Note: the PDK is modified. The flow below ran on IHP SG13G2 with a modified .lib file, in which the cells' delays, pin capacitances and power were randomly rescaled. The results are therefore not those of the original IHP SG13G2. The other PDK files (.lef, .gds, wire RC) are unchanged.

`config.mk`:
```
export PLATFORM = ihp-sg13g2
export DESIGN_NAME = led_fade
export DESIGN_NICKNAME = d
export VERILOG_FILES = /design/src/rtl/led_fade_pkg.sv /design/src/rtl/led_fade_chan.sv /design/src/rtl/led_fade.sv
export SDC_FILE = /design/constraint.sdc
export NUM_CORES = 1
export LEC_CHECK = 0
export ABC_AREA = 1
export BUFFER_PORTS_ARGS = -buffer_cell sg13g2_buf_2
export CAP_MARGIN = 25
export CORE_ASPECT_RATIO = 0.8
export CORE_MARGIN = 20
export CORE_UTILIZATION = 56
export DETAILED_ROUTE_END_ITERATION = 12
export LIB_FILES = /design/modified/sg13g2_stdcell_typ_1p20V_25C.lib
export MAX_ROUTING_LAYER = Metal4
export PLACE_DENSITY = 0.79
export SYNTH_ARGS = -nofsm -noshare
export SYNTH_HDL_FRONTEND = slang
export SYNTH_HIERARCHICAL = 1
export SYNTH_SLANG_ARGS = --single-unit
```
`constraint.sdc`:
```
create_clock -name clk -period 1.48 [get_ports clk]
set_input_delay 0.074 -clock clk [delete_from_list [all_inputs] [get_ports clk]]
set_output_delay 0.074 -clock clk [all_outputs]
set_load 0.005 [all_outputs]
```
`src/rtl/led_fade_pkg.sv`:
```
// led_fade_pkg: shared constants for the LED afterglow fader.
//   LED_N        number of independent LED channels
//   PWM_BITS_DEF default brightness / PWM counter width
//   LEVEL_MAX    full-brightness level for the default width
package led_fade_pkg;
    localparam int LED_N = 16;
    localparam int PWM_BITS_DEF = 8;
    localparam logic [PWM_BITS_DEF-1:0] LEVEL_MAX = '1;
endpackage

```
`src/rtl/led_fade_chan.sv`:
```
// led_fade_chan: one LED channel -- brightness level, saturating decay, compare, output flop.
//   clk       clock, all state on posedge
//   rst       synchronous reset, active-low
//   led_i     raw LED request; loads full brightness
//   decay_i   decay step strobe, shared by all channels
//   pwm_cnt_i free-running PWM counter from the top
//   led_o     registered PWM output
// Build option: LED_FADE_GAMMA_EN selects a squared (gamma ~2) brightness curve.
module led_fade_chan import led_fade_pkg::*; #(
    parameter int PWM_BITS   = PWM_BITS_DEF,
    parameter int DECAY_STEP = 16
) (
    input  logic                clk,
    input  logic                rst,
    input  logic                led_i,
    input  logic                decay_i,
    input  logic [PWM_BITS-1:0] pwm_cnt_i,
    output logic                led_o
);
    localparam logic [PWM_BITS-1:0] MAX  = '1;
    localparam logic [PWM_BITS-1:0] STEP = PWM_BITS'(DECAY_STEP);

    logic [PWM_BITS-1:0] level_q, level_d, cmp;
    logic                led_q, led_d;

`ifdef LED_FADE_GAMMA_EN
    logic [2*PWM_BITS-1:0] prod;
    assign prod = {{PWM_BITS{1'b0}}, level_q} * {{PWM_BITS{1'b0}}, level_q};
    assign cmp  = PWM_BITS'(prod >> PWM_BITS);
`else
    assign cmp = level_q;
`endif

    // A lit input beats a coincident decay step; decay clamps at zero.
    always_comb begin
        level_d = led_i ? MAX : decay_i ? (level_q < STEP ? '0 : level_q - STEP) : level_q;
        // Full level is forced solid so the gamma curve cannot leave a dark slot.
        led_d   = (level_q == MAX) | (pwm_cnt_i < cmp);
    end

    always_ff @(posedge clk) begin
        if (!rst) begin
            level_q <= '0;
            led_q   <= 1'b0;
        end else begin
            level_q <= level_d;
            led_q   <= led_d;
        end
    end

    assign led_o = led_q;
endmodule

```
`src/rtl/led_fade.sv`:
```
// led_fade: 16-channel PWM LED fader giving a chaser pattern an afterglow trail.
//   clk        clock, all state on posedge
//   rst        synchronous reset, active-low
//   led_in     raw chaser pattern, bit i set = LED i lit
//   led_out    registered PWM-modulated pattern to the board LEDs
//   decay_tick registered one-cycle pulse marking each decay step
// Build option: LED_FADE_GAMMA_EN (see led_fade_chan) selects the gamma curve.
module led_fade import led_fade_pkg::*; #(
    parameter int          PWM_BITS   = PWM_BITS_DEF,
    parameter int unsigned DECAY_DIV  = 50000,
    parameter int          DECAY_STEP = 16
) (
    input  logic             clk,
    input  logic             rst,
    input  logic [LED_N-1:0] led_in,
    output logic [LED_N-1:0] led_out,
    output logic             decay_tick
);
    logic [PWM_BITS-1:0] pwm_cnt_q, pwm_cnt_d;
    logic [31:0]         div_cnt_q, div_cnt_d;
    logic                tick_q, tick_d;

    always_comb begin
        pwm_cnt_d = pwm_cnt_q + PWM_BITS'(1);
        tick_d    = div_cnt_q == DECAY_DIV - 1;
        div_cnt_d = tick_d ? '0 : div_cnt_q + 32'd1;
    end

    always_ff @(posedge clk) begin
        if (!rst) begin
            pwm_cnt_q <= '0;
            div_cnt_q <= '0;
            tick_q    <= 1'b0;
        end else begin
            pwm_cnt_q <= pwm_cnt_d;
            div_cnt_q <= div_cnt_d;
            tick_q    <= tick_d;
        end
    end

    // Channels decay in the cycle the registered tick is high.
    for (genvar i = 0; i < LED_N; i++) begin : g_chan
        led_fade_chan #(
            .PWM_BITS  (PWM_BITS),
            .DECAY_STEP(DECAY_STEP)
        ) u_chan (
            .clk      (clk),
            .rst      (rst),
            .led_i    (led_in[i]),
            .decay_i  (tick_q),
            .pwm_cnt_i(pwm_cnt_q),
            .led_o    (led_out[i])
        );
    end

    assign decay_tick = tick_q;
endmodule

```
`ihp-sg13g2_excerpts/config.mk`:
```
# Excerpt of ihp-sg13g2/config.mk
# A value set with ?= is a default, which the design's own settings replace.
export DONT_USE_CELLS += \
sg13g2_lgcp_1 \
sg13g2_sighold \
sg13g2_slgcp_1 \
sg13g2_dfrbp_2
export IO_PLACER_V ?= Metal2
export IO_PLACER_H ?= Metal3
export CORE_MARGIN ?= 17.5
export PLACE_DENSITY ?= 0.65
export MIN_ROUTING_LAYER    ?= Metal2
export MAX_ROUTING_LAYER    ?= Metal5
```
`ihp-sg13g2_excerpts/tech.lef`:
```
# Excerpt of ihp-sg13g2/lef/sg13g2_tech.lef
LAYER Metal1
  TYPE ROUTING ;
  DIRECTION HORIZONTAL ;
  PITCH 0.42 ;
  WIDTH 0.16 ;
END Metal1
LAYER Metal2
  TYPE ROUTING ;
  DIRECTION VERTICAL ;
  PITCH 0.48 ;
  WIDTH 0.20 ;
END Metal2
LAYER Metal3
  TYPE ROUTING ;
  DIRECTION HORIZONTAL ;
  PITCH 0.42 ;
  WIDTH 0.20 ;
END Metal3
LAYER Metal4
  TYPE ROUTING ;
  DIRECTION VERTICAL ;
  PITCH 0.48 ;
  WIDTH 0.20 ;
END Metal4
LAYER Metal5
  TYPE ROUTING ;
  DIRECTION HORIZONTAL ;
  PITCH 0.42 ;
  WIDTH 0.20 ;
END Metal5
# Excerpt of ihp-sg13g2/lef/sg13g2_stdcell.lef
SITE CoreSite
  CLASS CORE ;
  SIZE 0.48 BY 3.78 ;
END CoreSite
```
`ihp-sg13g2_excerpts/setRC.tcl`:
```
# Excerpt of ihp-sg13g2/setRC.tcl
# Resistance in kohm and capacitance in pF, per um of wire. Final timing uses extracted values instead.
set_layer_rc -layer Metal2 -resistance 2.53519E-03 -capacitance 1.69121E-04
set_layer_rc -layer Metal3 -resistance 1.54329E-03 -capacitance 1.82832E-04
set_layer_rc -layer Metal4 -resistance 6.31424E-04 -capacitance 1.66454E-04
set_layer_rc -layer Metal5 -resistance 6.84051E-04 -capacitance 8.57431E-05
set_wire_rc -signal -resistance 2.07259E-03 -capacitance 1.73072E-04
set_wire_rc -clock -resistance 2.48603E-03 -capacitance 1.44812E-04
```
`ihp-sg13g2_excerpts/modified/cells.lib`:
```
/* modified .lib: these are not the original PDK's values */
/* An excerpt, not the whole library; the values are the modified ones that the flow read. Cells:
   for some kinds of gate, the type with the most instances after synthesis of run 1. Some cells of
   the worst setup path after synthesis of run 1 are included. Some of that path's arcs have their
   delay table, with only the index points near the path's slews and loads. Further tables are
   examples, with their first few index points only. Everything else is left out. */
/* /design/modified/sg13g2_stdcell_typ_1p20V_25C.lib (modified) */
library (sg13g2_stdcell_typ_1p20V_25C) {
  delay_model : table_lookup;
  capacitive_load_unit (1,pf);
  leakage_power_unit : "1pW";
  time_unit : "1ns";
  voltage_unit : "1V";
  nom_voltage : 1.2;
  power_lut_template (POWER_7x7ds1) {
    variable_1 : input_transition_time;
    variable_2 : total_output_net_capacitance;
  }
  lu_table_template (TIMING_DELAY_7x7ds1) {
    variable_1 : input_net_transition;
    variable_2 : total_output_net_capacitance;
  }
  power_lut_template (passive_POWER_7x1ds1) {
    variable_1 : input_transition_time;
  }
  cell (sg13g2_a21oi_1) {
    area : 9.072;
    cell_leakage_power : 116.767;
    pin (Y) {
      direction : "output";
      function : "!((A1*A2)+B1)";
      max_capacitance : 0.3;
      timing () {
        related_pin : "A1";
        timing_sense : negative_unate;
        timing_type : combinational;
        cell_rise (TIMING_DELAY_7x7ds1) {
          index_1 ("0.0186, 0.0966");
          index_2 ("0.001, 0.0234, 0.039");
          values ( \
            "0.0469102, 0.178703, 0.268736", \
            "0.0726478, 0.211162, 0.301619" \
          );
        }
      }
    }
    pin (A1) {
      direction : "input";
      capacitance : 0.00304406;
    }
    pin (A2) {
      direction : "input";
      capacitance : 0.00307998;
    }
    pin (B1) {
      direction : "input";
      capacitance : 0.00290707;
    }
  }
  cell (sg13g2_and2_1) {
    area : 9.072;
    cell_leakage_power : 123.849;
    pin (X) {
      direction : "output";
      function : "(A*B)";
      max_capacitance : 0.3;
      timing () {
        related_pin : "A";
        timing_sense : positive_unate;
        timing_type : combinational;
        cell_rise (TIMING_DELAY_7x7ds1) {
          index_1 ("0.0186, 0.0966, 0.174");
          index_2 ("0.001, 0.0234, 0.039");
          values ( \
            "0.0437563, 0.0891541, 0.117998", \
            "0.0650016, 0.111042, 0.139836", \
            "0.0789433, 0.125529, 0.154472" \
          );
        }
      }
      internal_power () {
        related_pin : "B";
        rise_power (POWER_7x7ds1) {
          index_1 ("0.0186, 0.0966, 0.174");
          index_2 ("0.001, 0.0234, 0.039");
          values ( \
            "0.00500616, 0.005264, 0.0052655", \
            "0.00484822, 0.00507903, 0.00514074", \
            "0.00481944, 0.00501185, 0.00503412" \
          );
        }
      }
    }
    pin (A) {
      direction : "input";
      capacitance : 0.00244086;
    }
    pin (B) {
      direction : "input";
      capacitance : 0.00243468;
    }
  }
  cell (sg13g2_buf_1) {
    area : 7.2576;
    cell_leakage_power : 114.73;
    pin (X) {
      direction : "output";
      function : "A";
      max_capacitance : 0.3;
      timing () {
        related_pin : "A";
        timing_sense : positive_unate;
        timing_type : combinational;
        cell_rise (TIMING_DELAY_7x7ds1) {
          index_1 ("0.0186, 0.0966, 0.174");
          index_2 ("0.001, 0.0234");
          values ( \
            "0.0318086, 0.0738016", \
            "0.0531036, 0.0955059", \
            "0.0664243, 0.109299" \
          );
        }
      }
    }
    pin (A) {
      direction : "input";
      capacitance : 0.00282924;
    }
  }
  cell (sg13g2_dfrbpq_1) {
    area : 48.9888;
    cell_leakage_power : 387.992;
    pin (Q) {
      direction : "output";
      function : "IQ";
      max_capacitance : 0.3;
      timing () {
        related_pin : "CLK";
        timing_sense : non_unate;
        timing_type : rising_edge;
        cell_rise (TIMING_DELAY_7x7ds1) {
          index_1 ("0.0186, 0.0966, 0.174");
          index_2 ("0.18, 0.3");
          values ( \
            "0.576806, 0.868798", \
            "0.610342, 0.902906", \
            "0.632703, 0.92649" \
          );
        }
      }
    }
    pin (CLK) {
      direction : "input";
      capacitance : 0.00373907;
      internal_power () {
        rise_power (passive_POWER_7x1ds1) {
          index_1 ("0.0186, 0.0966, 0.174");
          values ( \
            "0.00839557, 0.00810198, 0.00812204" \
          );
        }
      }
    }
    pin (D) {
      direction : "input";
      capacitance : 0.00191649;
    }
    pin (RESET_B) {
      direction : "input";
      capacitance : 0.00686699;
    }
    ff (IQ,IQN) {
      clear : "RESET_B'";
      clocked_on : "CLK";
      next_state : "D";
    }
  }
  cell (sg13g2_inv_2) {
    area : 7.2576;
    cell_leakage_power : 100.765;
    pin (Y) {
      direction : "output";
      function : "!(A)";
      max_capacitance : 0.6;
    }
    pin (A) {
      direction : "input";
      capacitance : 0.00703685;
    }
  }
  cell (sg13g2_inv_4) {
    area : 10.8864;
    pin (Y) {
      direction : "output";
      function : "!(A)";
      max_capacitance : 1.2;
      timing () {
        related_pin : "A";
        timing_sense : negative_unate;
        timing_type : combinational;
        cell_fall (TIMING_DELAY_7x7ds1) {
          index_1 ("0.3294, 0.6408, 1.263, 2.5074");
          index_2 ("0.001, 0.0936, 0.156");
          values ( \
            "0.0538432, 0.218651, 0.280882", \
            "0.0683544, 0.299552, 0.383861", \
            "0.0874396, 0.411706, 0.532239", \
            "0.111791, 0.557912, 0.732337" \
          );
        }
      }
    }
    pin (A) {
      direction : "input";
      capacitance : 0.0139142;
    }
  }
  cell (sg13g2_nand2b_1) {
    area : 9.072;
    cell_leakage_power : 149.197;
    pin (Y) {
      direction : "output";
      function : "!(!A_N*B)";
      max_capacitance : 0.3;
      timing () {
        related_pin : "A_N";
        timing_sense : positive_unate;
        timing_type : combinational;
        cell_rise (TIMING_DELAY_7x7ds1) {
          index_1 ("0.0186, 0.0966");
          index_2 ("0.001, 0.0234");
          values ( \
            "0.0557362, 0.125792", \
            "0.091422, 0.162089" \
          );
        }
      }
    }
    pin (A_N) {
      direction : "input";
      capacitance : 0.00286999;
    }
    pin (B) {
      direction : "input";
      capacitance : 0.00387247;
    }
  }
  cell (sg13g2_nor2_1) {
    area : 7.2576;
    cell_leakage_power : 96.1913;
    pin (Y) {
      direction : "output";
      function : "!(A+B)";
      max_capacitance : 0.3;
      timing () {
        related_pin : "A";
        timing_sense : negative_unate;
        timing_type : combinational;
        cell_fall (TIMING_DELAY_7x7ds1) {
          index_1 ("0.0966, 0.174, 0.3294");
          index_2 ("0.001, 0.0234, 0.039");
          values ( \
            "0.0421781, 0.101063, 0.131548", \
            "0.0545406, 0.130089, 0.165682", \
            "0.0710865, 0.173881, 0.219205" \
          );
        }
      }
    }
    pin (A) {
      direction : "input";
      capacitance : 0.00331434;
    }
    pin (B) {
      direction : "input";
      capacitance : 0.00318178;
    }
  }
  cell (sg13g2_nor3_1) {
    area : 9.072;
    pin (Y) {
      direction : "output";
      function : "!(A+B+C)";
      max_capacitance : 0.3;
      timing () {
        related_pin : "C";
        timing_sense : negative_unate;
        timing_type : combinational;
        cell_rise (TIMING_DELAY_7x7ds1) {
          index_1 ("0.0966, 0.174, 0.3294");
          index_2 ("0.001, 0.0234");
          values ( \
            "0.065541, 0.233962", \
            "0.0790461, 0.258831", \
            "0.0979326, 0.307878" \
          );
        }
      }
    }
    pin (A) {
      direction : "input";
      capacitance : 0.00328197;
    }
    pin (B) {
      direction : "input";
      capacitance : 0.00329426;
    }
    pin (C) {
      direction : "input";
      capacitance : 0.00315965;
    }
  }
  cell (sg13g2_o21ai_1) {
    area : 9.072;
    cell_leakage_power : 149.435;
    pin (Y) {
      direction : "output";
      function : "!((A1+A2)*B1)";
      max_capacitance : 0.3;
      timing () {
        related_pin : "A1";
        timing_sense : negative_unate;
        timing_type : combinational;
        cell_rise (TIMING_DELAY_7x7ds1) {
          index_1 ("0.0186, 0.0966, 0.174");
          index_2 ("0.001, 0.0234");
          values ( \
            "0.0414417, 0.138649", \
            "0.0591159, 0.15874", \
            "0.0706081, 0.175934" \
          );
        }
      }
      internal_power () {
        related_pin : "B1";
        rise_power (POWER_7x7ds1) {
          index_1 ("0.0186, 0.0966, 0.174");
          index_2 ("0.001, 0.0234, 0.039");
          values ( \
            "0.000949377, 0.00123727, 0.001233", \
            "0.000863401, 0.00110496, 0.00112681", \
            "0.000946523, 0.00102387, 0.00110031" \
          );
        }
      }
    }
    pin (A1) {
      direction : "input";
      capacitance : 0.00387728;
    }
    pin (A2) {
      direction : "input";
      capacitance : 0.00384169;
    }
    pin (B1) {
      direction : "input";
      capacitance : 0.00369107;
    }
  }
  cell (sg13g2_tiehi) {
    area : 7.2576;
    cell_leakage_power : 63.292;
    pin (L_HI) {
      direction : "output";
      function : "1";
    }
  }
  cell (sg13g2_xnor2_1) {
    area : 14.5152;
    cell_leakage_power : 282.412;
    pin (Y) {
      direction : "output";
      function : "!(A^B)";
      max_capacitance : 0.3;
      timing () {
        related_pin : "A";
        timing_sense : non_unate;
        timing_type : combinational;
        cell_rise (TIMING_DELAY_7x7ds1) {
          index_1 ("0.0186, 0.0966, 0.174");
          index_2 ("0.001, 0.0234, 0.039");
          values ( \
            "0.0348135, 0.119306, 0.176862", \
            "0.0524402, 0.139893, 0.197683", \
            "0.0633902, 0.157675, 0.215964" \
          );
        }
      }
    }
    pin (A) {
      direction : "input";
      capacitance : 0.00528448;
    }
    pin (B) {
      direction : "input";
      capacitance : 0.00478301;
    }
  }
}
```
The following results are with the modified .lib, not the original.
Cells and area after synthesis of run 1, for the excerpt's cell types
{ "synth_cell_usage": {"columns": ["cell", "count", "total_area_um2"], "rows": [
  ["o21ai_1", 149, 1351.7],
  ["and2_1", 145, 1315.4],
  ["dfrbpq_1", 137, 6711.5],
  ["inv_2", 81, 587.9],
  ["nor2_1", 75, 544.3],
  ["a21oi_1", 64, 580.6],
  ["nand2b_1", 32, 290.3],
  ["nor3_1", 32, 290.3],
  ["tiehi", 17, 123.4],
  ["inv_4", 16, 174.2],
  ["buf_1", 2, 14.5],
  ["xnor2_1", 1, 14.5],
  ["other types (15)", 262, 2395.6],
  ["all cells", 1013, 14394.2]
]} }

Worst setup path after synthesis of run 1, arc by arc
No wires, ideal clock.
{ "synth_path_start": {"path_kind": "register to register", "launch_clock_arrival_ns": 0.0000} }
{ "synth_arcs": {"columns": ["cell", "pins", "edges", "input_transition_ns", "fanout", "load_cap_pF", "cell_delay_ns", "t_out_ns"], "rows": [
  ["dfrbpq_1", "CLK->Q", "rise->rise", 0.0000, 49, 0.3451, 0.9704, 0.9704],
  ["inv_4", "A->Y", "rise->fall", 1.2286, 4, 0.0188, 0.1477, 1.1182],
  ["nor3_1", "C->Y", "fall->rise", 0.1542, 2, 0.0073, 0.1256, 1.2438],
  ["nor2_1", "A->Y", "rise->fall", 0.1208, 1, 0.0038, 0.0540, 1.2978],
  ["o21ai_1", "A1->Y", "fall->rise", 0.0352, 1, 0.0024, 0.0515, 1.3493],
  ["and2_1", "A->X", "rise->rise", 0.0395, 1, 0.0019, 0.0513, 1.4006]
]} }
{ "synth_capture": {"arrival_time_ns": 1.4006, "required_time_ns": 1.3796, "setup_slack_ns": -0.0209} }

The following results are with the modified .lib, not the original.
==> results of run 1 <==
==> sequential cells by signal, indices dropped and copies added (netlist names) <==
| name | count |
|---|---|
| decay_tick | 1 |
| div_cnt_q | 32 |
| g_chan.u_chan/cmp | 80 |
| g_chan.u_chan/led_o | 16 |
| pwm_cnt_q | 8 |
==> power by group <==
part           internal (mW)  switching (mW)
clock                   2.58            1.65
combinational          0.167           0.379
sequential              3.96           0.119
total                   6.70            2.15
==> placed cells by master (no fill, tap or decap), drive strengths merged <==
| master | Yosys | routed |
|---|---|---|
| inv | 177 | 186 |
| o21ai | 149 | 149 |
| and2 | 145 | 145 |
| buf | 3 | 141 |
| tiehi | 17 | 137 |
| dfrbpq | 137 | 137 |
| nor2 | 107 | 107 |
| a21oi | 64 | 64 |
| nor3 | 48 | 48 |
| nand3 | 32 | 32 |
| nand2b | 32 | 32 |
| a22oi | 32 | 32 |
| nor4 | 22 | 22 |
| nor2b | 21 | 21 |
| dlygate4sd3 | 0 | 15 |
| nand2 | 12 | 12 |
| and3 | 11 | 11 |
| and4 | 2 | 2 |
| nand4 | 1 | 1 |
| xnor2 | 1 | 1 |
==> cell families after synthesis <==
group / synth area share [%]
AO/OA/AOI/OAI: 15.8
buffers and inverters: 8.48
AND/OR/NAND/NOR: 28.1
XOR/XNOR: 0.101
other: 0.857
flip-flops: 46.6
==> worst reg2reg max path: cells and delay by family, from the launching register on <==
family | cells | stage delay (ps)
and+or+nand+nor | 13 | 1120
DFF | 1 | 170
==> layer usage <==
layer / GRT usage [%] / vias to the layer above / routed length [um]
Metal3: 13.0 / 122 / 10600
Metal4: 0.0995 / 0 / 585
Metal2: 20.3 / 3106 / 13100
Metal5: - / - / 0
Metal1: - / 3867 / -
==> layout make-up <==
| class | instances | area, um2 | share of cell area, % |
|---|---|---|---|
| Tie cell | 137 | 994 | 5.59 |
| Sequential cell | 137 | 6720 | 37.8 |
| Timing Repair Buffer | 106 | 982 | 5.52 |
| Clock buffer | 50 | 1510 | 8.49 |
| Clock inverter | 9 | 49.0 | 0.275 |
| Multi-Input combinational cell | 679 | 6340 | 35.6 |
| Inverter | 177 | 1200 | 6.73 |
==> path summary, 6_finish.rpt <==
| kind | cells after the start | slack (ps) | endpoint | startpoint |
|---|---|---|---|---|
| hold reg to reg | 1 | 230 | div_cnt_q[0] | div_cnt_q[0] |
| setup reg to reg | 13 | 70 | div_cnt_q[30] | div_cnt_q[0] |
| hold / removal | 3 | 20 | g_chan[5].u_chan/cmp[4] | led_in[5] |
| setup / recovery | 13 | 70 | div_cnt_q[30] | div_cnt_q[0] |
==> timing repair <==
item                                    CTS  global route
endpoints found under the setup margin    0             4
setup buffers                             0             3
resized for setup                         0             4
hold buffers                             14             1
hold endpoints to repair                 14             1
==> metrics by stage <==
stage | cell area [um2] | setup slack [ps]
global route | 17800 | 1.14
finish | 17800 | 73.8
CTS | 17700 | 34.8
floorplan | 15300 | 121
global placement | 16000 | 98.4
detailed placement | 16000 | 45.0
==> flow_results.org, run 1 <==
** Synth
- The synthesized design devotes to its leading area cell type between 40 and 50% of total area.
- Warnings, synthesis :: 19
- Post-Syn Area per Cell :: 14.2 um2
- Primary flip-flop cell chosen by synthesis mapping :: sg13g2_dfrbpq_1
- Number of synthesized register bits :: about 140
- Synthesis produced just over 1000 cells.
- Number of unique standard cell types used by synthesis :: 27
- Most area-consuming cells after synthesis :: sg13g2_dfrbpq_1 (47%), sg13g2_o21ai_1 (9.4%), sg13g2_and2_1 (9.1%)
- Sequential-to-total area share from yosys stat :: a little under half
- Most frequent cell after synthesis :: sg13g2_o21ai_1
- Post-synth top cells :: sg13g2_o21ai_1 (149), sg13g2_and2_1 (145), sg13g2_dfrbpq_1 (137), sg13g2_inv_2 (81), sg13g2_inv_1 (80)
- The largest total area in the synthesized netlist belongs to sg13g2_dfrbpq_1.
- In this run the cell area of the synthesized design comes to approximately 14000 um2.

** Clocking
- Clock-pin slew on the worst setup and hold paths :: around 20 ps
- Max H-tree Level :: 5
- The longest clock path from root to sink contains 3 buffers.
- The cell sitting at the root of the clock tree is a sg13g2_buf_8.
- Number of clock buffers inserted by TritonCTS :: slightly below 50
- For this design, the sink count on the clock tree is ~140.
- For the worst-skew pair, the clock arrives at the later sink with an insertion delay of roughly 250 ps.
- TritonCTS clock tree :: done

** Setup path
- The largest individual stage delay along the critical path comes from the cell sg13g2_dfrbpq_2.
- Critical Path AT :: between 1500 and 2000 ps
- Critical path cell sequence :: and3_2 -> and4_2 -> and3_2 -> and3_2 -> and3_1 -> and3_2 -> and3_2 -> and3_2 -> and3_2 -> nand2_2 -> nor2b_2 -> nor2_1 -> nor2_1
- Crit path max fanout :: 5
- The worst setup path is of the flip-flop to flip-flop kind.
- Together, buffers and inverters on the worst path number 0.
- Endpoint required time on the critical path :: between 1500 and 2000 ps
- The cell family contributing the most delay on the critical path is simple AND/OR/NAND/NOR gates.
- STA classifies the critical path endpoint as a flip-flop.
- Largest stage delay, worst path :: between 150 and 200 ps
- Crit path top cell by count :: sg13g2_and3_2
- Worst setup SP type :: flip-flop

** Power and ir drop
- Static power due to leakage :: between 500 and 600 nW
- Final Total Pwr :: approximately 8.9 mW
- Power spread over the standard cell area amounts to approximately 500 nW/um2.
- The worst-case IR drop observed on VDD is roughly 11 mV.

** GRT
- Largest net degree at the start of global routing :: 17
- Vias in the first global route :: about 7000
- Global routing used between 10% and 20% of the available tracks.
- Overflow left after global routing :: 0
- Global-route wire length before repair :: about 40 mm
- The initial antenna violation count came to 0.

** Placed design
- DP HPWL :: about 18 mm
- Number of buffers added on ports :: 34
- GP Congestion :: just under 0.6
- The number of placed instances, taps included, is 1218.

** Final layout
- Filler cells :: 1227
- The net count of the finished layout is between 1000 and 1500.
- Share of cells above drive strength 1 :: a little under a fifth
- End-of-flow core utilization :: 71.1%
- Antenna cells :: 0
- The finished layout holds 1295 standard cells, fillers aside.
- Relative to the synthesized area, the layout overhead comes to 23.6%.

** STA
- The max-fanout violation count was 1.
- Setup repair after global routing left no endpoint under its margin.
- For the pin with the worst max-slew slack, the measured transition is ~180 ps.
- Setup-failing EPs final :: 0
- In the final timing run, aggregate negative setup slack is 0 ps.
- Worst slew margin :: a little over 90%
- The clock period could shrink to between 1000 and 1500 ps.
- Across the routed clock network, the largest skew measured is between 8 and 9 ps.
- Achievable Freq :: between 0.7 and 0.8 GHz
- The number of pins exceeding their max-slew limit in the final report came to 0.
- Share of the cycle needed by the critical path after routing :: a little over nine tenths
- Hold WS :: between 15 and 20 ps
- Hold Violations, Final :: 0

** Die
- Row generation in the floorplan step produced 37 rows.
- In this run the count of I/O pins placed on the die edge is 35.
- From left edge to right edge, the die measures between 200 and 250 um.
- The die covers 40200 um2.
- Die H :: about 180 um
- The core region is around 25000 um2.
- Initial Util :: 57.5%
- Number of well-tap cells placed :: 0

** Routing
- After detailed routing, the average wire length per cell comes to about 19 um.
- Routed WL :: approximately 24 mm
- Using the TritonRoute via totals, the vias-per-cell ratio works out to between 5 and 6.
- Number of search-and-repair iterations in the first detailed-routing pass :: 4
- In this run, the number of DRC markers left after iteration 0 of detailed routing was 260.
- Post-detailed-route DRC marker count :: 0
- Total number of vias :: 7095
- Count of antenna-violating nets left after detailed routing :: 0

** Flow run
- Number of max-capacitance violations reported :: 0

** Min path
- The min-delay analysis places its worst path in the category input port to flip-flop.

** Status
- Violated checks :: fanout limit
- Run status :: complete, but fails checks
(Power assumes the default switching activity.)
==> run 2, diff against run 1 <==
--- a/config.mk
+++ b/config.mk
@@ -10,11 +10,12 @@
 export CAP_MARGIN = 25
 export CORE_ASPECT_RATIO = 0.8
 export CORE_MARGIN = 20
-export CORE_UTILIZATION = 56
+export CORE_UTILIZATION = 60
 export DETAILED_ROUTE_END_ITERATION = 12
+export GPL_TIMING_DRIVEN = 0
 export LIB_FILES = /design/modified/sg13g2_stdcell_typ_1p20V_25C.lib
 export MAX_ROUTING_LAYER = Metal4
-export PLACE_DENSITY = 0.79
+export PLACE_DENSITY = 0.8
 export SYNTH_ARGS = -nofsm -noshare
 export SYNTH_HDL_FRONTEND = slang
 export SYNTH_HIERARCHICAL = 1
==> constraint.sdc (replaced) <==
create_clock -name clk -period 1.75 [get_ports clk]
set_input_delay 0.0875 -clock clk [delete_from_list [all_inputs] [get_ports clk]]
set_output_delay 0.0875 -clock clk [all_outputs]
set_load 0.005 [all_outputs]
The following results are with the modified .lib, not the original.
==> run 2 against run 1 <==
Net effect: the run still ends with fanout limit unresolved; first-iteration DRC count grew 9.2%; sequential share of layout area grew 0.46 points; setup slack gained 110 ps; fmax shrank 10%; register-to-register slack gained 110 ps; global-route usage grew 1.9 points; power shrank 16%; combinational power shrank 15%; flip-flop and latch count is the same; largest cell class unchanged.
==> flow_results.org, run 2 (synthesis gave the netlist of run 1 again) <==
** STA
- After layout, the worst path uses 89.3% of the clock period.
- The final count of hold timing violations is 0.
- The worst pin sits at a relative slew slack of 89.1%.
- Setup-failing EPs final :: 0
- Post-Route Setup TNS :: 0 ps
- The max-fanout violation count was 1.
- The number of pins exceeding their max-slew limit in the final report came to 0.
- Transition time of the tightest slew-check pin :: ~270 ps
- After layout, the minimum clock period comes to roughly 1600 ps.
- Unrepaired setup endpoints after global routing :: false
- Derived from the worst setup path, the maximum achievable clock frequency is ~0.64 GHz.
- Setup slack closes at 187 ps.
- Between clock sinks in the finished design, the worst skew comes to about 6.0 ps.

** Min path
- Worst min-delay path class :: input port to flip-flop
- In this run the most critical hold path is launched from led_in[3].

** Final layout
- Antenna cells :: 0
- Relative to the synthesized area, the layout overhead comes to 22.0%.
- The register with the most flip-flops in the layout has 80 of them.
- Final instance count without filler cells :: between 1000 and 1500
- # nets final :: 1293
- In the final layout, the share of cells above drive strength 1 is roughly a fifth.
- Most common cell after layout, fill and taps aside :: sg13g2_o21ai_1
- End-of-flow core utilization :: about three quarters
- Commonest cells after routing, fill and taps aside :: sg13g2_o21ai_1 (149), sg13g2_and2_1 (145), sg13g2_dfrbpq_1 (137), sg13g2_tiehi (137), sg13g2_inv_1 (89)

** Die
- After floorplanning, the core was divided into 35 placement rows.
- Top Ports :: 35
- The flow inserted 0 tap cells.
- Horiz. Die Dim :: approximately 210 um
- Die H :: 179 um
- Once the floorplan was initialized, standard cells occupied between 60% and 70% of the core.
- CORE AREA :: ~23000 um2
- Floorplan die area :: ~38000 um2

** Setup path
- The worst setup path is of the flip-flop to flip-flop kind.
- Launching instance or port of the critical path :: pwm_cnt_q[1]
- Worst reg-to-reg path cell count :: 16
- For flop-to-flop paths, the worst setup slack is 190 ps.
- Following the worst setup path forward leads to its endpoint at pwm_cnt_q[7].
- The startpoint identified for the worst register-to-register timing path is pwm_cnt_q[1].
- Endpoint required time on the critical path :: 1880 ps
- In this run the worst path has a maximum fanout of 8.
- STA classifies the critical path endpoint as a flip-flop.
- STA puts the critical path data arrival time at 1690 ps.
- The worst setup path is launched from a flip-flop.
- End of the worst register-to-register path :: pwm_cnt_q[7]

** Clocking
- Num Clock Sinks :: 137
- In this run the post-CTS setup repair buffer count came out at 0.
- Number of clock buffers inserted by TritonCTS :: just under 50
- Max H-tree Level :: 5
- Max Root-Sink Buffers :: 3
- At the later pin of the worst-skew pair, clock insertion delay measures 240 ps.
- TritonCTS clock tree :: done
- Clock-pin slew on the worst setup and hold paths :: ~20 ps
- In this run the clock root is driven by a sg13g2_buf_8.

** Status
- The final reports fail on fanout limit.
- The run finished, with violations left.

** Routing
- Detailed router's first-iteration violation count :: roughly 280
- Total number of vias :: between 7000 and 8000
- Dividing the detail-routed via count by the number of cells gives 5.65.
- After detailed routing, the number of remaining DRC violations is 0.
- Count of antenna-violating nets left after detailed routing :: 0
- After detailed routing, the wire length on Metal2 is 13.9 mm.
- Before antenna repair, the detailed router went through 4 iterations.
- Wire segments on Metal3 add up to around 11 mm in the final route.
- Wire segments on Metal4 add up to 1.24 mm in the final route.
- After detailed routing, the average wire length per cell comes to 20.3 um.
- Routed WL :: 26.0 mm

** Flow run
- Number of max-capacitance violations reported :: 0

** Placed design
- Before CTS, the worst setup slack after placement is 208 ps.
- GP Congestion :: 0.584
- Input and output buffers added on the ports amount to 34.
- The HPWL after detailed placement is between 15 and 20 mm.
- In this run, placement finished with an instance count of between 1000 and 1500.

** GRT
- The via count of the first global-routing pass came to approximately 7300.
- The first global-routing pass estimated ~43 mm of wire.
- For this run the aggregate overflow at the end of global routing stands at 0.
- For this run, the total global-route usage over all layers was measured as 13.2%.
- Largest net degree at the start of global routing :: 17
- The initial antenna violation count was 0.

** Power and ir drop
- Power spread over the standard cell area amounts to about 430 nW/um2.
- Overall power consumption after layout is estimated at between 7 and 8 mW.
- Static power due to leakage :: approximately 450 nW
- Worst-case vdd ir drop :: 8.43 mV
[run 2: cell types whose count changed in the layout (fill, tap and decap cells not counted)]
cell                  delta
sg13g2_dlygate4sd3_1    -13
sg13g2_buf_4             -1
sg13g2_buf_1             +3
sg13g2_dfrbpq_1          +4
sg13g2_and4_2            -1
sg13g2_and4_1            +1
sg13g2_dfrbpq_2          -4
sg13g2_buf_2             -2
[run 2: final cells by class]
class	count	area (um2)
Buffer	3	23.6
Fill cell	1036	5300
Clock buffer	49	1500
Inverter	177	1200
Tie cell	137	994
Sequential cell	137	6710
Clock inverter	9	49.0
Timing Repair Buffer	91	742
Multi-Input combinational cell	679	6340
[run 2: repair_timing]
action	4_1_cts	5_1_grt
hold buffers	1	1
endpoints found under the hold margin	1	1
endpoints found under the setup margin	0	1
resized for setup	0	1
[run 2: through the flow]
step                      hold slack (ps)  instance area [um2]
after floorplan                       156                15300
after global placement                236                15600
after detailed placement              240                16000
after CTS                            1.10                17500
after global routing                 8.77                17600
final                                15.9                17600
[run 2: how the worst min path moves through the flow]
| stage | slack [ps] | depth (start not counted) | endpoint |
|---|---|---|---|
| final | 20 | 3 | g_chan[3].u_chan/cmp[4] |
| after global routing | 9 | 3 | g_chan[6].u_chan/cmp[4] |
| after CTS | 1 | 3 | g_chan[3].u_chan/cmp[4] |
| after detailed placement | 240 | 1 | div_cnt_q[0] |
| after global placement | 240 | 1 | div_cnt_q[0] |
| after floorplan | 160 | 1 | g_chan[0].u_chan/cmp[2] |
[run 2: per-layer routing]
layer / track usage, % / part of all wire (%) / vias to the layer above
Metal1: - / - / 3836
Metal2: 24.8 / 53 / 3170
Metal3: 14.3 / 42 / 237
Metal4: 0.0833 / 4.8 / 0
Metal5: - / 0 / -
[run 2: power by group]
group / internal, mW / switching, mW
registers: 3.34 / 0.0988
clock network: 2.18 / 1.38
logic: 0.130 / 0.333
total: 5.65 / 1.81
[run 2: critical path: stages, from the launching register on]
cell             delay, ps
sg13g2_dfrbpq_1        200
sg13g2_buf_2           110
sg13g2_buf_1           120
sg13g2_nand2_1          80
sg13g2_inv_1            80
sg13g2_nand2_1          70
sg13g2_inv_1            80
sg13g2_nand2_1          70
sg13g2_inv_1            80
sg13g2_nand2_1          70
sg13g2_inv_1            80
sg13g2_nand2_1          80
sg13g2_inv_1            80
sg13g2_nand2_1          90
sg13g2_inv_1            60
sg13g2_nor2_1           30
sg13g2_nor3_1           60
==> run 3, diff against run 2 <==
--- a/config.mk
+++ b/config.mk
@@ -8,14 +8,15 @@
 export ABC_AREA = 1
 export BUFFER_PORTS_ARGS = -buffer_cell sg13g2_buf_2
 export CAP_MARGIN = 25
-export CORE_ASPECT_RATIO = 0.8
+export CORE_ASPECT_RATIO = 0.9
 export CORE_MARGIN = 20
-export CORE_UTILIZATION = 60
+export CORE_UTILIZATION = 38
 export DETAILED_ROUTE_END_ITERATION = 12
 export GPL_TIMING_DRIVEN = 0
 export LIB_FILES = /design/modified/sg13g2_stdcell_typ_1p20V_25C.lib
 export MAX_ROUTING_LAYER = Metal4
-export PLACE_DENSITY = 0.8
+export PLACE_DENSITY = 0.55
+export SLEW_MARGIN = 20
 export SYNTH_ARGS = -nofsm -noshare
 export SYNTH_HDL_FRONTEND = slang
 export SYNTH_HIERARCHICAL = 1
The following results are with the modified .lib, not the original.
==> run 3 against run 2 <==
Net effect: the flow still finishes with violations (fanout limit); sequential share of layout area shrank 0.12 points; final cell count grew 0.31%; via count shrank 4.6%; critical path depth shrank 2; sequential power is essentially flat; largest cell class unchanged; hold slack is essentially flat; clock power is essentially flat; clock-buffer cell count is the same; critical endpoint is now div_cnt_q[30]; global-route usage shrank 4.5 points.
==> flow_results.org, run 3 (synthesis gave the netlist of run 1 again) <==
** Status
- Run status :: complete, but fails checks
- Violated checks :: fanout limit

** STA
- Setup repair after global routing left no endpoint under its margin.
- In the post-route analysis, the smallest setup slack over all paths is between 200 and 300 ps.
- Total count of max-transition violations in the final report :: 0
- Setup violations remaining at the end of the flow were counted as 0.
- Max-fanout violation count :: 1
- Measured against its own limit, the worst slew margin works out to between 80% and 90%.
- Final Skew :: about 7 ps
- The final count of hold timing violations was 0.
- The worst path uses roughly 85% of the clock period.
- Derived from the worst setup path, the maximum achievable clock frequency is about 0.68 GHz.
- Final hold analysis gives a worst-case slack of between 15 and 20 ps.
- The routed design could run at a clock period as short as 1480 ps.
- Transition time of the tightest slew-check pin :: approximately 280 ps
- Post-Route Setup TNS :: 0 ps

** Flow run
- The tool flagged a number of max-cap violations equal to 0.

** Die
- Initial Util :: between 30% and 40%
- Number of well-tap cells placed :: 0
- For this design the top-level I/O count stands at 35.
- Num rows :: 48
- CORE AREA :: 37200 um2
- Floorplan die area :: 55100 um2
- Horiz. Die Dim :: between 200 and 250 um
- Die H :: around 220 um

** Power and ir drop
- For this design the ratio of total power to cell area is around 420 nW/um2.
- IR analysis of the VDD net gives a maximum drop of between 5 and 6 mV.
- Comb pwr share :: roughly 6.0%
- Final Total Pwr :: approximately 7.5 mW
- In this run, flip-flops and latches consume a little under half of the power.
- The share of total power dissipated in the clock network is a little under half.
- Static power due to leakage :: roughly 1400 nW
- Fraction of power spent switching nets :: between 20% and 30%
- Internal portion of total power :: 5.65 mW
- The analysis attributes to net switching a power of 1.83 mW.

** Routing
- Vias per Instance :: 5.37
- The first detailed-routing pass took 4 iterations.
- Count of antenna-violating nets left after detailed routing :: 0
- The final layout contains routed wiring with a total length of approximately 25 mm.
- Post-detailed-route DRC marker count :: 0
- The detailed router placed between 6000 and 7000 vias in this run.
- After detailed routing, the average wire length per cell comes to a little under 20 um.
- The first routing iteration left roughly 240 violations.

** Final layout
- Number of flip-flops in the largest register :: 80
- The top cell types in the final layout, fill and taps aside, are sg13g2_o21ai_1 (149), sg13g2_and2_1 (145), sg13g2_dfrbpq_1 (137), sg13g2_tiehi (137), sg13g2_inv_1 (89).
- Antenna cells :: 0
- Post-route cell area :: 17600 um2
- Share of cells above drive strength 1 :: 18.5%
- Leaving out fill and tap cells, the most frequent cell in the layout is sg13g2_o21ai_1.
- Compared with the post-synthesis result, the final layout area differs by 22.4%.
- At the end of the flow, the number of nets in the layout was between 1000 and 1500.
- At the end of the flow the core is filled with cells to a little under half.
- Final instance count without filler cells :: between 1000 and 1500

** Clocking
- Clock latency on the worst-skew pair, taken at its later pin, is ~250 ps.
- Clock-pin slew was measured on the worst setup and hold paths at approximately 20 ps.
- In this run, CTS created clock tree buffers numbering just under 50.
- The clock passes through at most 3 buffers.
- Quantity of hold-fixing buffers added after cts :: 5
- Num Clock Sinks :: about 140
- CTS built an H-tree with a depth of 5.
- The tree is rooted in a sg13g2_buf_8.
- In this run, post-CTS repair resized a total of 0 instances.
- Buffers inserted during post-CTS setup optimization :: 0
- TritonCTS clock tree :: done

** Setup path
- The cell that appears most often on the critical path is sg13g2_and3_2.
- Buf/Inv on CP :: 1
- Crit path max fanout :: 6
- The slowest stage of the critical path is the sg13g2_dfrbpq_1 cell.
- Endpoint required time on the critical path :: about 1900 ps
- The worst setup path is of the flip-flop to flip-flop kind.
- Largest stage delay, worst path :: around 180 ps
- CP Capture Type :: flip-flop
- Data on the critical path arrives at its endpoint at 1620 ps.
- Worst setup SP type :: flip-flop
- Walking the worst path, the cells encountered are and3_2 -> and4_1 -> and3_2 -> and3_2 -> and3_1 -> buf_2 -> and3_2 -> and3_2 -> and3_2 -> and3_2 -> nand2_2 -> nor2b_2 -> nor2_1 -> nor2_1.
- Category of cells accounting for the largest share of critical-path delay :: simple AND/OR/NAND/NOR gates

** Placed design
- Post-placement setup slack :: between 200 and 250 ps
- Detailed placement ended at an HPWL of around 19 mm.
- At the end of routability-driven placement, the weighted congestion stood at approximately 0.59.
- Port buffering added 34 buffers.
- # placed instances :: 1223
- Summing all placed instances gives a cell area of 16000 um2.

** GRT
- Vias in the first global route :: between 7000 and 8000
- Initial antenna violation count :: 0
- Overflow left after global routing :: 0
- Global routing consumed, over all layers together, slightly below 9% of the routing resources.
- Entering global routing, the biggest net connects 17 pins.
- The first global-routing pass estimated between 40 and 50 mm of wire.

** Min path
- Worst min-delay path class :: input port to flip-flop
-- run 3: cell types whose count changed in the layout (fill, tap and decap cells not counted), sizes merged --
cell	before	now
buf	141	142
dlygate4sd3	2	5
-- run 3: worst reg2reg max path, stage delays in order, from the launching register on --
cell and delay, ps:
sg13g2_dfrbpq_1 180, sg13g2_and3_2 110, sg13g2_and4_1 130, sg13g2_and3_2 110
sg13g2_and3_2 100, sg13g2_and3_1 70, sg13g2_buf_2 60, sg13g2_and3_2 100
sg13g2_and3_2 110, sg13g2_and3_2 100, sg13g2_and3_2 110, sg13g2_nand2_2 80
sg13g2_nor2b_2 60, sg13g2_nor2_1 30, sg13g2_nor2_1 40
-- run 3: final timing paths --
| check | slack (ps) | depth (start not counted) | startpoint | endpoint |
|---|---|---|---|---|
| max | 270 | 14 | div_cnt_q[0] | div_cnt_q[30] |
| min | 20 | 3 | led_in[10] | g_chan[10].u_chan/cmp[4] |
| max reg2reg | 270 | 14 | div_cnt_q[0] | div_cnt_q[30] |
| min reg2reg | 240 | 1 | div_cnt_q[0] | div_cnt_q[0] |
-- run 3: layer usage --
metal	wire length (um)	part of all wire, %	vias up	track usage, %
Metal5	0	0	-	-
Metal4	480	1.9	0	0
Metal3	11000	44	99	10.3
Metal2	13800	55	2953	15.5
Metal1	-	-	3858	-
-- run 3: power by group through the flow --
stage | Clock [mW] | Combinational (mW) | Sequential [mW]
after floorplan | 0 | 0.303 | 3.44
after global placement | 0 | 0.414 | 3.47
after detailed placement | 0 | 0.444 | 3.46
after CTS | 3.65 | 0.453 | 3.44
after global routing | 3.81 | 0.525 | 3.45
final | 3.59 | 0.450 | 3.44
-- run 3: area by class of cell --
type	instances	area, um2
fill	2252	19600
sequential	137	6710
multi-input combinational	679	6340
clock buffer	49	1500
inverter	177	1200
tie	137	994
timing repair buffer	95	797
clock inverter	9	49.0
buffer	3	23.6
